File: src/rtl/timer_apb_slave.sv
// APB register block for the 8-bit timer: TDR, TCR and W1C TSR.
// Drives counter control fields and latches overflow/underflow events.
module timer_apb_slave #(
  parameter int WAIT_STATES = 0,
  parameter int ADDR_W      = 8
) (
  input  logic              pclk,
  input  logic              preset,
  input  logic              psel,
  input  logic              penable,
  input  logic              pwrite,
  input  logic [ADDR_W-1:0] paddr,
  input  logic [7:0]        pwdata,
  output logic [7:0]        prdata,
  output logic              pready,
  output logic              pslverr,
  output logic [7:0]        tdr_o,
  output logic              load_o,
  output logic              up_dw_o,
  output logic              en_o,
  output logic [1:0]        cks_o,
  input  logic              ovf_set_i,
  input  logic              udf_set_i
);

  localparam logic [2:0] WAIT_CNT = 3'(WAIT_STATES);
  localparam logic [7:0] TCR_MASK = 8'hB3;

  typedef enum logic [1:0] {
    IDLE   = 2'd0,
    ACCESS = 2'd1
  } state_t;

  state_t      state;
  state_t      state_nx;
  logic [2:0]  wcnt;
  logic [7:0]  tdr;
  logic [7:0]  tcr;
  logic [1:0]  tsr;
  logic [7:0]  rd_mux;
  logic [1:0]  tsr_clr;
  logic [1:0]  tsr_set;
  logic        wait_hit;
  logic        addr_ok;
  logic        sel_tdr;
  logic        sel_tcr;
  logic        sel_tsr;
  logic        wr_en;

  assign wait_hit = (wcnt == WAIT_CNT);
  assign sel_tdr  = (paddr == ADDR_W'(0));
  assign sel_tcr  = (paddr == ADDR_W'(1));
  assign sel_tsr  = (paddr == ADDR_W'(2));
  assign addr_ok  = sel_tdr | sel_tcr | sel_tsr;
  assign wr_en    = pready & pwrite & addr_ok;

  // IDLE doubles as the bus SETUP cycle; ACCESS holds until the wait count is met.
  always_ff @(posedge pclk or posedge preset) begin
    if (preset) state <= IDLE;
    else        state <= state_nx;
  end

  always_comb begin
    state_nx = state;
    unique case (state)
      IDLE: begin
        if (psel && !penable) state_nx = ACCESS;
      end
      ACCESS: begin
        if (!psel)                             state_nx = IDLE;
        else if (penable && wait_hit)          state_nx = IDLE;
      end
      default: state_nx = IDLE;
    endcase
  end

  always_comb begin
    pready  = (state == ACCESS) && psel && penable && wait_hit;
    pslverr = pready && !addr_ok;
    prdata  = (pready && !pwrite && addr_ok) ? rd_mux : 8'h00;
  end

  always_ff @(posedge pclk or posedge preset) begin
    if (preset)                              wcnt <= 3'd0;
    else if (state != ACCESS)                wcnt <= 3'd0;
    else if (psel && penable && !wait_hit)   wcnt <= wcnt + 3'd1;
  end

  always_comb begin
    rd_mux = 8'h00;
    unique case (1'b1)
      sel_tdr: rd_mux = tdr;
      sel_tcr: rd_mux = tcr;
      sel_tsr: rd_mux = {6'd0, tsr};
      default: rd_mux = 8'h00;
    endcase
  end

  // Event set dominates a same-cycle W1C of the same bit.
  assign tsr_clr = (wr_en && sel_tsr) ? pwdata[1:0] : 2'b00;
  assign tsr_set = {udf_set_i, ovf_set_i};

  always_ff @(posedge pclk or posedge preset) begin
    if (preset) begin
      tdr <= 8'h00;
      tcr <= 8'h00;
      tsr <= 2'b00;
    end else begin
      if (wr_en && sel_tdr) tdr <= pwdata;
      if (wr_en && sel_tcr) tcr <= pwdata & TCR_MASK;
      tsr <= (tsr & ~tsr_clr) | tsr_set;
    end
  end

  assign tdr_o   = tdr;
  assign load_o  = tcr[7];
  assign up_dw_o = tcr[5];
  assign en_o    = tcr[4];
  assign cks_o   = tcr[1:0];

endmodule

File: config.mk
export PLATFORM = asap7
export DESIGN_NAME = timer_apb_slave
export DESIGN_NICKNAME = d
export VERILOG_FILES = /design/src/rtl/timer_apb_slave.sv
export SDC_FILE = /design/constraint.sdc
export NUM_CORES = 1
export LEC_CHECK = 0
export BUFFER_PORTS_ARGS = -buffer_cell BUFx4_ASAP7_75t_R
export CORE_MARGIN = 0.75
export CORE_UTILIZATION = 45
export CORNER = TC
export CTS_CLUSTER_SIZE = 30
export DETAILED_ROUTE_END_ITERATION = 10
export PLACE_DENSITY = 0.76
export SLEW_MARGIN = 10
export SYNTH_ARGS = -nofsm -noshare
export SYNTH_HDL_FRONTEND = slang
export SYNTH_SLANG_ARGS = --single-unit
File: constraint.sdc
# times in ps, capacitances in fF
create_clock -name pclk -period 353 [get_ports pclk]
set_input_delay 17.65 -clock pclk [delete_from_list [all_inputs] [get_ports pclk]]
set_output_delay 17.65 -clock pclk [all_outputs]
set_load 1 [all_outputs]
File: asap7_excerpts/config.mk
# Excerpt of asap7/config.mk
# The design's config.mk overrides what is set with ?=.
export DONT_USE_CELLS          = *x1p*_ASAP7* *xp*_ASAP7*
export DONT_USE_CELLS          += SDF* ICG*
export IO_PLACER_H             ?= M4
export IO_PLACER_V             ?= M5
export PLACE_DENSITY ?= 0.60
export MIN_ROUTING_LAYER       ?= M2
export MIN_CLK_ROUTING_LAYER   ?= M4
export MAX_ROUTING_LAYER       ?= M7
File: asap7_excerpts/tech.lef
# Excerpt of asap7/lef/asap7_tech_1x_201209.lef
LAYER M2
  TYPE ROUTING ;
  DIRECTION HORIZONTAL ;
  WIDTH 0.018 ;
  PITCH 0.045 0.036 ;
END M2
LAYER M3
  TYPE ROUTING ;
  DIRECTION VERTICAL ;
  PITCH 0.036 ;
  WIDTH 0.018 ;
END M3
LAYER M4
  TYPE ROUTING ;
  DIRECTION HORIZONTAL ;
  PITCH 0.048 ;
  WIDTH 0.024 ;
END M4
LAYER M5
  TYPE ROUTING ;
  DIRECTION VERTICAL ;
  PITCH 0.048 ;
  WIDTH 0.024 ;
END M5
LAYER M6
  TYPE ROUTING ;
  DIRECTION HORIZONTAL ;
  PITCH 0.064 ;
  WIDTH 0.032 ;
END M6
LAYER M7
  TYPE ROUTING ;
  DIRECTION VERTICAL ;
  PITCH 0.064 ;
  WIDTH 0.032 ;
  TYPE ROUTING ;
  DIRECTION VERTICAL ;
END M7
# Excerpt of asap7/lef/asap7sc7p5t_28_R_1x_220121a.lef
SITE asap7sc7p5t
  CLASS CORE ;
  SIZE 0.054 BY 0.270 ;
END asap7sc7p5t
File: asap7_excerpts/setRC.tcl
# Excerpt of asap7/setRC.tcl
# kohm/um and fF/um, for estimates until the routed wires are extracted.
set_layer_rc -layer M2 -resistance 4.62311E-02 -capacitance 1.84542E-01
set_layer_rc -layer M3 -resistance 3.63251E-02 -capacitance 1.53955E-01
set_layer_rc -layer M4 -resistance 2.03083E-02 -capacitance 1.89434E-01
set_layer_rc -layer M5 -resistance 1.93005E-02 -capacitance 1.71593E-01
set_layer_rc -layer M6 -resistance 1.18619E-02 -capacitance 1.76146E-01
set_layer_rc -layer M7 -resistance 1.25311E-02 -capacitance 1.47030E-01
set_wire_rc -signal -resistance 3.23151E-02 -capacitance 1.73323E-01
set_wire_rc -clock -resistance 5.13971E-02 -capacitance 1.44549E-01
File: asap7_excerpts/cells.lib
/* Excerpt of the cell library that the flow read, with its values unchanged. It holds, for a
   selection of cell families, the type with the most total area after synthesis of run 1. It also
   covers part of the worst setup path after synthesis of run 1. Delay tables are given for some
   arcs of that path, cut to the rows and columns near its slews and loads. All files have the units
   and conditions of the first. Everything else is left out. */
/* asap7/lib/NLDM/asap7sc7p5t_AO_RVT_TT_nldm_211120.lib.gz */
library (asap7sc7p5t_AO_RVT_TT_nldm_211120) {
  delay_model : table_lookup;
  capacitive_load_unit (1,ff);
  leakage_power_unit : "1pW";
  time_unit : "1ps";
  voltage_unit : "1V";
  nom_temperature : 25;
  nom_voltage : 0.7;
  operating_conditions (PVT_0P7V_25C) {
    process : 1;
    temperature : 25;
    voltage : 0.7;
  }
  lu_table_template (delay_template_7x7_x1) {
    variable_1 : input_net_transition;
    variable_2 : total_output_net_capacitance;
  }
  cell (AOI21x1_ASAP7_75t_R) {
    area : 0.11664;
    leakage_power () {
      value : 126.959;
    }
    pin (Y) {
      direction : output;
      function : "(!A1 * !B) + (!A2 * !B)";
      timing () {
        related_pin : "A2";
        timing_sense : negative_unate;
        timing_type : combinational;
        cell_rise (delay_template_7x7_x1) {
          index_1 ("20, 40");
          index_2 ("0.36, 0.72");
          values ( \
            "12.4691, 14.1163", \
            "15.6743, 17.6764" \
          );
        }
      }
    }
    pin (A1) {
      direction : input;
      capacitance : 1.11252;
    }
    pin (A2) {
      direction : input;
      capacitance : 0.963289;
    }
    pin (B) {
      direction : input;
      capacitance : 1.13437;
    }
  }
}
/* asap7/lib/NLDM/asap7sc7p5t_INVBUF_RVT_TT_nldm_220122.lib.gz */
library (asap7sc7p5t_INVBUF_RVT_TT_nldm_211120) {
  lu_table_template (delay_template_7x7_x1) {
    variable_1 : input_net_transition;
    variable_2 : total_output_net_capacitance;
  }
  cell (INVx1_ASAP7_75t_R) {
    area : 0.04374;
    leakage_power () {
      value : 51.1588;
    }
    pin (Y) {
      direction : output;
      function : "!A";
      timing () {
        related_pin : "A";
        timing_sense : negative_unate;
        timing_type : combinational;
        cell_fall (delay_template_7x7_x1) {
          index_1 ("20, 40, 80, 160");
          index_2 ("0.72, 1.44");
          values ( \
            "10.1061, 13.3743", \
            "13.269, 17.8226", \
            "17.3575, 23.7179", \
            "22.5185, 31.2389" \
          );
        }
      }
    }
    pin (A) {
      direction : input;
      capacitance : 0.619928;
    }
  }
}
/* asap7/lib/NLDM/asap7sc7p5t_SEQ_RVT_TT_nldm_220123.lib */
library (asap7sc7p5t_SEQ_RVT_TT_nldm_220123) {
  lu_table_template (delay_template_7x7) {
    variable_1 : input_net_transition;
    variable_2 : total_output_net_capacitance;
  }
  cell (DFFASRHQNx1_ASAP7_75t_R) {
    area : 0.37908;
    leakage_power () {
      value : 288.555;
    }
    pin (QN) {
      direction : output;
      function : "IQN";
      timing () {
        related_pin : "CLK";
        timing_sense : non_unate;
        timing_type : rising_edge;
        cell_rise (delay_template_7x7) {
          index_1 ("5, 10, 20");
          index_2 ("2.88, 5.76, 11.52");
          values ( \
            "65.0016, 79.1087, 103.387", \
            "66.7304, 80.8384, 105.117", \
            "70.0939, 84.197, 108.496" \
          );
        }
      }
    }
    pin (CLK) {
      direction : input;
      capacitance : 0.462899;
    }
    pin (D) {
      direction : input;
      capacitance : 0.561679;
    }
    pin (RESETN) {
      direction : input;
      capacitance : 0.73979;
    }
    pin (SETN) {
      direction : input;
      capacitance : 1.07945;
    }
    ff (IQN,IQNN) {
      clear : "!SETN";
      clocked_on : "CLK";
      next_state : "!D";
      preset : "!RESETN";
    }
  }
}
/* asap7/lib/NLDM/asap7sc7p5t_SIMPLE_RVT_TT_nldm_211120.lib.gz */
library (asap7sc7p5t_SIMPLE_RVT_TT_nldm_211120) {
  lu_table_template (delay_template_7x7_x1) {
    variable_1 : input_net_transition;
    variable_2 : total_output_net_capacitance;
  }
  cell (AND4x1_ASAP7_75t_R) {
    area : 0.10206;
    leakage_power () {
      value : 92.1278;
    }
    pin (Y) {
      direction : output;
      function : "(A * B * C * D)";
    }
    pin (A) {
      direction : input;
      capacitance : 0.59462;
    }
    pin (B) {
      direction : input;
      capacitance : 0.552521;
    }
    pin (C) {
      direction : input;
      capacitance : 0.549304;
    }
    pin (D) {
      direction : input;
      capacitance : 0.567779;
    }
  }
  cell (OR5x1_ASAP7_75t_R) {
    area : 0.11664;
    pin (Y) {
      direction : output;
      function : "(A) + (B) + (C) + (D) + (E)";
      timing () {
        related_pin : "E";
        timing_sense : positive_unate;
        timing_type : combinational;
        cell_fall (delay_template_7x7_x1) {
          index_1 ("20, 40, 80");
          index_2 ("0.72, 1.44, 2.88");
          values ( \
            "48.4148, 52.9409, 60.2208", \
            "51.6454, 56.1852, 63.4548", \
            "56.4926, 61.1164, 68.4875" \
          );
        }
      }
    }
    pin (A) {
      direction : input;
      capacitance : 0.516661;
    }
    pin (B) {
      direction : input;
      capacitance : 0.469667;
    }
    pin (C) {
      direction : input;
      capacitance : 0.468006;
    }
    pin (D) {
      direction : input;
      capacitance : 0.468636;
    }
    pin (E) {
      direction : input;
      capacitance : 0.505944;
    }
  }
}
=== Use of the excerpt's cells after synthesis of run 1 ===
{| class="wikitable"
|+ Cells by type
! library cell !! number !! area (µm²)
|-
| DFFASRHQNx1 || 19 || 7.203
|-
| AND4x1 || 19 || 1.939
|-
| AOI21x1 || 13 || 1.516
|-
| INVx1 || 29 || 1.268
|-
| OR5x1 || 2 || 0.233
|-
| types not in the excerpt (19) || 48 || 4.738
|-
| all cells || 130 || 16.898
|}

=== Slew, load and delay along the worst setup path after synthesis of run 1 ===
No wires, ideal clock.

* Kind: register to register
* Clock arrival at the launching flip-flop: 0.0 ps

{| class="wikitable"
|+ Arc by arc
! library cell !! arc !! transitions !! input transition (ps) !! output load (fF) !! cell delay (ps) !! arrival at the output (ps)
|-
| DFFASRHQNx1 || CLK->QN || rise->rise || 0.0 || 3.51 || 66.3 || 66.3
|-
| INVx1 || A->Y || rise->fall || 44.5 || 1.10 || 16.2 || 82.6
|-
| OR4x1 || B->Y || fall->fall || 17.8 || 2.75 || 47.1 || 129.7
|-
| OR5x1 || E->Y || fall->fall || 28.0 || 0.63 || 49.1 || 178.9
|-
| BUFx3 || A->Y || fall->fall || 15.5 || 7.70 || 28.5 || 207.4
|-
| AOI21x1 || A2->Y || fall->rise || 21.7 || 0.56 || 13.7 || 221.1
|}

* Arrival time: 221.1 ps
* Required time: 328.2 ps
* Slack: 107.1 ps

==> results of run 1 <==
==> registers in the layout (all words and copies together), names as in the netlist <==
name / flops
tdr_o: 8
tcr: 5
wcnt: 3
tsr: 2
state: 1
==> metal layers <==
layer	routed length (µm)	global-route usage	vias to the layer above
M1	-	-	556
M2	125	0.168	747
M3	188	0.170	98
M4	34	0.0237	30
M5	14	0.0319	0
M6	0	0	0
M7	0	0	-
==> worst max-delay path by stage <==
stage / end / slack [ps] / depth (start not counted)
2_1_floorplan: tdr_o[2] / 107 / 5
3_3_place_gp: tdr_o[2] / 87 / 4
3_5_place_dp: tdr_o[7] / 81 / 4
4_1_cts: prdata[3] / 31 / 5
5_1_grt: prdata[1] / 19 / 6
6_report: prdata[1] / 30 / 6
==> synthesized netlist by cell type, types with 2 or more instances <==
cell type    instances
AOI21x1             13
AND3x1               4
OR5x1                2
BUFx2                2
OAI21x1              4
AO21x1               4
OAI22x1              2
DFFASRHQNx1         19
BUFx3                2
OR4x1                2
OA211x2              3
NAND2x1              5
AND2x2               6
AND4x1              19
NOR2x1               6
INVx1               29
==> stage by stage <==
stage	setup WS [ps]	instances	hold slack [ps]	utilization
after floorplan	107	148	20.0	-
after CTS	30.6	241	5.40	0.659
after global placement	87.2	233	45.8	0.640
after global routing	19.4	241	4.76	0.659
after detailed placement	80.7	233	46.4	0.640
final	30.5	241	5.74	0.659
==> kinds of logic after synthesis <==
family / count (synthesis) / share of synthesized area
and+or+nand+nor: 48 / 0.280
buffers and inverters: 35 / 0.106
AOI/OAI and AO/OA: 26 / 0.176
DFF: 19 / 0.426
xor gates and xnor gates: 1 / 0.00949
other: 1 / 0.00259
==> power groups by stage <==
| stage | Clock, µW | Sequential [µW] | Combinational (µW) |
|---|---|---|---|
| after floorplan | 0 | 53.0 | 9.11 |
| after global placement | 0 | 53.1 | 17.9 |
| after detailed placement | 0 | 53.1 | 18.1 |
| after CTS | 41.3 | 51.2 | 18.8 |
| after global routing | 43.3 | 51.2 | 19.9 |
| final | 41.1 | 51.2 | 18.9 |
==> what timing repair did <==
| action | in CTS | in global routing |
|---|---|---|
| resized for setup | 0 | 0 |
| endpoints found under the hold margin | 3 | 0 |
| hold buffers | 4 | 0 |
==> critical path: cells and delay by family (launching register included) <==
family,cells,cell delay [ps]
and+or+nand+nor,2,86
DFF,1,79
buffers and inverters,4,91
==> layout make-up <==
type,instances,share of cell area
Clock buffer,4,0.0177
Inverter,30,0.0555
Multi-Input combinational cell,75,0.329
Sequential cell,19,0.301
Tap cell,44,0.0537
Tie cell,19,0.0348
Timing Repair Buffer,50,0.208
==> impl_metrics.env, run 1 <==
export IMPL_outcome="completed"
export IMPL_ioPinCount=46
export IMPL_track_usage=0.0809
export IMPL_final_cell_area_um2=23.9
export IMPL_p_int_uw=80.0
export IMPL_hold_class="in2reg"
export IMPL_clk_pin_slew_worst_paths_ps=34
export IMPL_grt_pass1_vias=1418
export IMPL_clock_path_buffers=2
export IMPL_initial_utilization=0.466
export IMPL_multi_input_area_um2=7.86
export IMPL_numCtsBuffers=3
export IMPL_skew_ps=3.59
export IMPL_port_buffers=45
export IMPL_drc_errors=0
export IMPL_critPathCaptureType="primary output"
export IMPL_final_cell_mix="45 x BUFx4, 29 x INVx1, 19 x AND4x1, 19 x DFFASRHQNx1, 19 x TIEHIx1"
export IMPL_yosysSeqAreaShare=0.426
export IMPL_core_um2=36.2
export IMPL_fin_nets=221
export IMPL_root_buffer="BUFx2"
export IMPL_die_width_um=7.63
export IMPL_grt_start_max_net_pins=20
export IMPL_synth_top_cells_by_area="DFFASRHQNx1 43%, AND4x1 11%, AOI21x1 9.0%"
export IMPL_ys_warn_count=1
export IMPL_p_leak_uw=0.0222
export IMPL_hold_viol_final=0
export IMPL_power_net_switching_uw=31.2
export IMPL_seqPwrFrac=0.461
export IMPL_drive_gt1_frac=0.335
export IMPL_setup_viol_count_final=0
export IMPL_r2r_slack_ps=78
export IMPL_totalWireLength_um=362
export IMPL_worst_slew_pin_slew_ps=157
export IMPL_timing_final_crit_period_ps=323
export IMPL_startpoint_type="register"
export IMPL_ys_ff_latch=19
export IMPL_cap_violations=0
export IMPL_ys_flop_type="DFFASRHQNx1"
export IMPL_area_delta_synth_final_pct=41.4
export IMPL_cellPowerDensity_nw_per_um2=4650
export IMPL_r2r_cells=4
export IMPL_timing_rr_end="tdr_o[0]"
export IMPL_slew_violations=0
export IMPL_insertion_delay_ps=47
export IMPL_power_uw=111
export IMPL_cp_max_fo=19
export IMPL_setup_tns_final_ps=0
export IMPL_post_cts_repair_setup_buffers=0
export IMPL_worst_path_max_delay_cell="DFFASRHQNx1"
export IMPL_die_area_um2=58.2
export IMPL_cts_tree="built"
export IMPL_switching_share=0.281
export IMPL_yosys_area_top_type="DFFASRHQNx1"
export IMPL_rsz0062_at_grt="no"
export IMPL_synth_top_cell_area_share=0.426
export IMPL_maxSlewHeadroom=0.510
export IMPL_ir_drop_v=0.00177
export IMPL_avgSynthCellArea_um2=0.130
export IMPL_yosysUniqueCellTypes=24
export IMPL_grt_overflow_total=0
export IMPL_syn_inst=130
export IMPL_dr_first_iter_drc_count=9
export IMPL_fmax_mhz=3100
export IMPL_final_common_cell="BUFx4"
export IMPL_num_rows=22
export IMPL_wl_per_cell_um=1.50
export IMPL_cp_arrival_ps=305
export IMPL_setup_worst_path_start="wcnt[0]"
export IMPL_ant_nets=0
export IMPL_clkPwrFrac=0.370
export IMPL_min_to="tsr[0]"
export IMPL_cts_sinks=19
export IMPL_criticalPathCategory="reg2out"
export IMPL_r2r_start="wcnt[0]"
export IMPL_antenna_cells=0
export IMPL_place_hpwl_um=297
export IMPL_worst_path_largest_cell_delay_ps=79
export IMPL_finalCritPeriodShare=0.914
export IMPL_p_comb_frac=0.170
export IMPL_gp_congestion=0.512
export IMPL_cts_max_level=1
export IMPL_dieHeight_um=7.63
export IMPL_seq_area_um2=7.20
export IMPL_vias_per_cell=5.94
export IMPL_first_pass_iters=2
export IMPL_grt_pass1_wl_um=604
export IMPL_async_reset_ff_frac=1.00
export IMPL_netlist_area_um2=16.9
export IMPL_hold_start="ovf_set_i"
export IMPL_cp_required_ps=335
export IMPL_min_path_cells=4
export IMPL_vias=1431
export IMPL_crit_chain="INVx1 > OR4x1 > INVx2 > BUFx3 > AND4x1 > BUFx4"
export IMPL_place_area_um2=23.2
export IMPL_nFillCells=207
Power figures use the tool's default switching activity.
==> run 2, diff against run 1 <==
==> constraint.sdc (replaced) <==
# times in ps, capacitances in fF
create_clock -name pclk -period 353 [get_ports pclk]
set_input_delay 70.6 -clock pclk [delete_from_list [all_inputs] [get_ports pclk]]
set_output_delay 70.6 -clock pclk [all_outputs]
set_load 1 [all_outputs]
==> impl_metrics.env, run 2 (synthesis gave the netlist of run 1 again) <==
export IMPL_first_pass_iters=2
export IMPL_ant_nets=0
export IMPL_die_width_um=7.63
export IMPL_numCtsBuffers=3
export IMPL_antenna_cells=0
export IMPL_fmax_mhz=2900
export IMPL_setup_worst_path_start="wcnt[2]"
export IMPL_final_common_cell="BUFx4"
export IMPL_core_um2=36.2
export IMPL_ioPinCount=46
export IMPL_dieHeight_um=7.63
export IMPL_seq_area_um2=7.20
export IMPL_port_buffers=45
export IMPL_track_usage=0.0818
export IMPL_setup_tns_final_ps=0
export IMPL_worst_path_largest_cell_delay_ps=68
export IMPL_crit_chain="NAND2x1 > OR4x1 > INVx2 > AND4x1 > OA211x2 > BUFx6f"
export IMPL_root_buffer="BUFx2"
export IMPL_dp_cells=235
export IMPL_final_cell_mix="39 x BUFx4, 29 x INVx1, 19 x AND4x1, 19 x DFFASRHQNx1, 19 x TIEHIx1"
export IMPL_cp_required_ps=282
export IMPL_cp_max_fo=3
export IMPL_cts_sinks=19
export IMPL_num_rows=22
export IMPL_vias_per_cell=6.09
export IMPL_criticalPathCategory="reg2out"
export IMPL_clock_path_buffers=2
export IMPL_stdcell_count=248
export IMPL_cts_max_level=1
export IMPL_area_delta_synth_final_pct=45.6
export IMPL_final_cell_area_um2=24.6
export IMPL_finalCritPeriodShare=0.978
export IMPL_dr_first_iter_drc_count=25
export IMPL_p_leak_uw=0.0242
export IMPL_grt_overflow_total=0
export IMPL_largest_reg_flops=8
export IMPL_worst_slew_pin_slew_ps=166
export IMPL_outcome="completed"
export IMPL_setup_viol_count_final=0
export IMPL_r2r_start="wcnt[2]"
export IMPL_slew_violations=0
export IMPL_skew_ps=3.01
export IMPL_grt_pass1_wl_um=619
export IMPL_drive_gt1_frac=0.358
export IMPL_rsz0062_at_grt="yes"
export IMPL_totalWireLength_um=376
export IMPL_drc_errors=0
export IMPL_multi_input_area_um2=7.86
export IMPL_grt_start_max_net_pins=20
export IMPL_nFillCells=213
export IMPL_place_hpwl_um=295
export IMPL_cp_arrival_ps=275
export IMPL_wl_per_cell_um=1.52
export IMPL_hold_start="ovf_set_i"
export IMPL_hold_viol_final=0
export IMPL_fin_nets=228
export IMPL_die_area_um2=58.2
export IMPL_power_uw=102
export IMPL_cap_violations=0
export IMPL_worst_path_max_delay_cell="DFFASRHQNx1"
export IMPL_clk_pin_slew_worst_paths_ps=33
export IMPL_critPathCaptureType="primary output"
export IMPL_cts_tree="built"
export IMPL_vias=1510
export IMPL_grt_pass1_vias=1414
export IMPL_timing_final_crit_period_ps=345
export IMPL_utilization=0.679
export IMPL_insertion_delay_ps=46
export IMPL_hold_buffers=0
export IMPL_ir_drop_v=0.00154
export IMPL_hold_class="in2reg"
export IMPL_cellPowerDensity_nw_per_um2=4150
export IMPL_gp_congestion=0.511
export IMPL_initial_utilization=0.466
export IMPL_place_area_um2=23.4
export IMPL_startpoint_type="register"
export IMPL_maxSlewHeadroom=0.480
[run 2: worst paths after layout]
check / to / slack (ps) / cells past startpoint
worst max-delay path: prdata[7] / 8 / 6
worst max register to register: tdr_o[5] / 75 / 5
min in group asynchronous: tcr[7] / 67 / 2
worst min register to register: tsr[1] / 54 / 1
worst min-delay path: tsr[0] / 42 / 3
max in group asynchronous: tdr_o[5] / 255 / 2
[run 2: area by class of cell]
cell class                      instances  share of cell area
Tap cell                               44              0.0521
Clock buffer                            4              0.0118
Sequential cell                        19               0.293
Inverter                               30              0.0539
Tie cell                               19              0.0338
Multi-Input combinational cell         75               0.319
Timing Repair Buffer                   57               0.236
[run 2: power by group]
group | total [µW] | internal [µW] | switching [µW]
Clock | 31.3 | 11.6 | 19.8
Sequential | 51.2 | 50.8 | 0.430
Combinational | 19.5 | 8.94 | 10.5
Total | 102 | 71.3 | 30.7
[run 2: routing by layer]
layer  wire length (µm)  track usage  up-vias  part of all wire
M7                    0            0        -                 0
M3                  190        0.172      120              0.51
M5                   18       0.0341        0             0.048
M4                   34       0.0258       28             0.090
M1                    -            -      570                 -
M6                    0            0        0                 0
M2                  132        0.167      792              0.35
[run 2: critical path: cells and delay by family (launching register included)]
family / cells / cell delay (ps)
buffers and inverters: 2 / 30
DFF: 1 / 68
AOI/OAI and AO/OA: 1 / 31
and+or+nand+nor: 3 / 99
[run 2: stage by stage]
stage          hold slack, ps  worst slack [ps]
4_1_cts                  42.1             0.714
6_report                 42.2              7.60
3_3_place_gp             55.5              20.6
3_5_place_dp             56.3              19.2
2_1_floorplan            54.0              55.9
5_1_grt                  41.0             -1.06
[run 2: repair_timing]
| item | 4_1_cts | 5_1_grt |
|---|---|---|
| pin swaps | 2 | 6 |
| endpoints found under the setup margin | 8 | 8 |
| setup buffers | 3 | 6 |
| gates resized for setup | 0 | 7 |
==> run 3, diff against run 2 <==
- CELL_PAD_IN_SITES_DETAIL_PLACEMENT: default -> 0
- CELL_PAD_IN_SITES_GLOBAL_PLACEMENT: default -> 1
- CORE_UTILIZATION: 45 -> 41
- PLACE_DENSITY: 0.76 -> 0.88
==> impl_metrics.env, run 3 (synthesis gave the netlist of run 1 again) <==
export IMPL_port_buffers=45
export IMPL_worst_slew_pin_slew_ps=163
export IMPL_multi_input_area_um2=7.86
export IMPL_area_delta_synth_final_pct=48.1
export IMPL_largest_reg_flops=8
export IMPL_finalCritPeriodShare=0.990
export IMPL_cp_max_fo=4
export IMPL_num_rows=23
export IMPL_antenna_cells=0
export IMPL_rsz0062_at_grt="yes"
export IMPL_die_area_um2=62.7
export IMPL_clk_pin_slew_worst_paths_ps=34
export IMPL_cts_sinks=19
export IMPL_drc_errors=0
export IMPL_dr_first_iter_drc_count=15
export IMPL_first_pass_iters=4
export IMPL_cp_arrival_ps=279
export IMPL_place_hpwl_um=306
export IMPL_worst_path_largest_cell_delay_ps=69
export IMPL_hold_class="in2reg"
export IMPL_cap_violations=0
export IMPL_power_uw=112
export IMPL_final_cell_mix="39 x BUFx4, 29 x INVx1, 19 x AND4x1, 19 x DFFASRHQNx1, 19 x TIEHIx1"
export IMPL_crit_chain="NAND2x1 > OR4x1 > INVx2 > AND4x1 > OA211x2 > BUFx6f"
export IMPL_cellPowerDensity_nw_per_um2=4450
export IMPL_dieHeight_um=7.92
export IMPL_clock_path_buffers=2
export IMPL_vias=1458
export IMPL_cp_required_ps=282
export IMPL_ant_nets=0
export IMPL_grt_pass1_wl_um=634
export IMPL_core_um2=39.6
export IMPL_vias_per_cell=5.79
export IMPL_root_buffer="BUFx2"
export IMPL_fmax_mhz=2860
export IMPL_maxSlewHeadroom=0.491
export IMPL_die_width_um=7.92
export IMPL_hold_slack_ps=42.1
export IMPL_initial_utilization=0.427
export IMPL_totalWireLength_um=379
export IMPL_startpoint_type="register"
export IMPL_grt_pass1_vias=1493
export IMPL_drive_gt1_frac=0.364
export IMPL_ir_drop_v=0.00161
export IMPL_cts_max_level=1
export IMPL_cts_tree="built"
export IMPL_worst_path_max_delay_cell="DFFASRHQNx1"
export IMPL_skew_ps=3.69
export IMPL_gp_congestion=0.520
export IMPL_ioPinCount=46
export IMPL_insertion_delay_ps=46
export IMPL_final_common_cell="BUFx4"
export IMPL_outcome="completed"
export IMPL_seq_area_um2=7.20
export IMPL_criticalPathCategory="reg2out"
export IMPL_wl_per_cell_um=1.50
export IMPL_fin_nets=230
export IMPL_nFillCells=218
export IMPL_slew_violations=0
export IMPL_hold_viol_final=0
export IMPL_hold_buffers=0
export IMPL_setup_viol_count_final=0
export IMPL_timing_final_crit_period_ps=349
export IMPL_track_usage=0.0819
export IMPL_p_leak_uw=0.0251
export IMPL_numCtsBuffers=3
export IMPL_grt_overflow_total=0
export IMPL_critPathCaptureType="primary output"
export IMPL_setup_tns_final_ps=0
export IMPL_grt_start_max_net_pins=20
-- run 3: cell types whose count changed in the layout (fill, tap and decap cells not counted) --
cell / previous run / this run
BUFx3: 11 / 13
BUFx4f: 5 / 3
BUFx6f: 2 / 4
BUFx10: 0 / 1
BUFx2: 4 / 3
-- run 3: timing repair --
action / CTS / global route
setup buffers: 4 / 7
pin swaps: 6 / 6
endpoints found under the setup margin: 8 / 8
resized for setup: 2 / 7
gates cloned: 0 / 0
-- run 3: path summary, 6_finish.rpt --
| path | startpoint | endpoint | slack (ps) | cells past startpoint |
|---|---|---|---|---|
| worst max-delay path | wcnt[2] | prdata[4] | 4 | 6 |
| worst min-delay path | ovf_set_i | tsr[0] | 42 | 3 |
| worst max register to register | wcnt[2] | tdr_o[5] | 89 | 4 |
| worst min register to register | tsr[0] | tsr[0] | 54 | 1 |
| max in group asynchronous | preset | tcr[0] | 258 | 2 |
| min in group asynchronous | preset | state[0] | 67 | 2 |
-- run 3: cell type report --
type,count,share of cell area
multi-input combinational,75,0.314
clock buffer,4,0.0169
tap,46,0.0536
inverter,30,0.0530
timing repair buffer,59,0.242
tie,19,0.0332
sequential,19,0.288
-- run 3: through the flow --
stage,instances,utilization,instance area (µm²),setup WS [ps]
2_1_floorplan,148,-,17.7,55.9
3_3_place_gp,237,0.593,23.5,20.4
3_5_place_dp,237,0.593,23.5,18.6
4_1_cts,245,0.613,24.3,0.000971
5_1_grt,252,0.633,25.0,-6.79
6_report,252,0.633,25.0,3.55
-- run 3: worst max-delay path, delay by kind of cell, from the launching register on --
kind	cells	cell delay (ps)
AO/OA/AOI/OAI	1	31
buffers and inverters	2	30
flip-flops	1	69
AND/OR/NAND/NOR	3	101
-- run 3: where the power goes --
part	total, µW	internal (µW)	switching (µW)
clock	40.9	20.6	20.3
combinational	19.4	8.95	10.5
sequential	51.2	50.8	0.432
-- run 3: layer usage --
layer,up-vias,GRT usage,routed length [µm]
M6,0,0,0
M2,759,0.160,123
M7,-,0,0
M3,95,0.185,201
M4,30,0.0188,29
M5,0,0.0337,24
M1,574,-,-
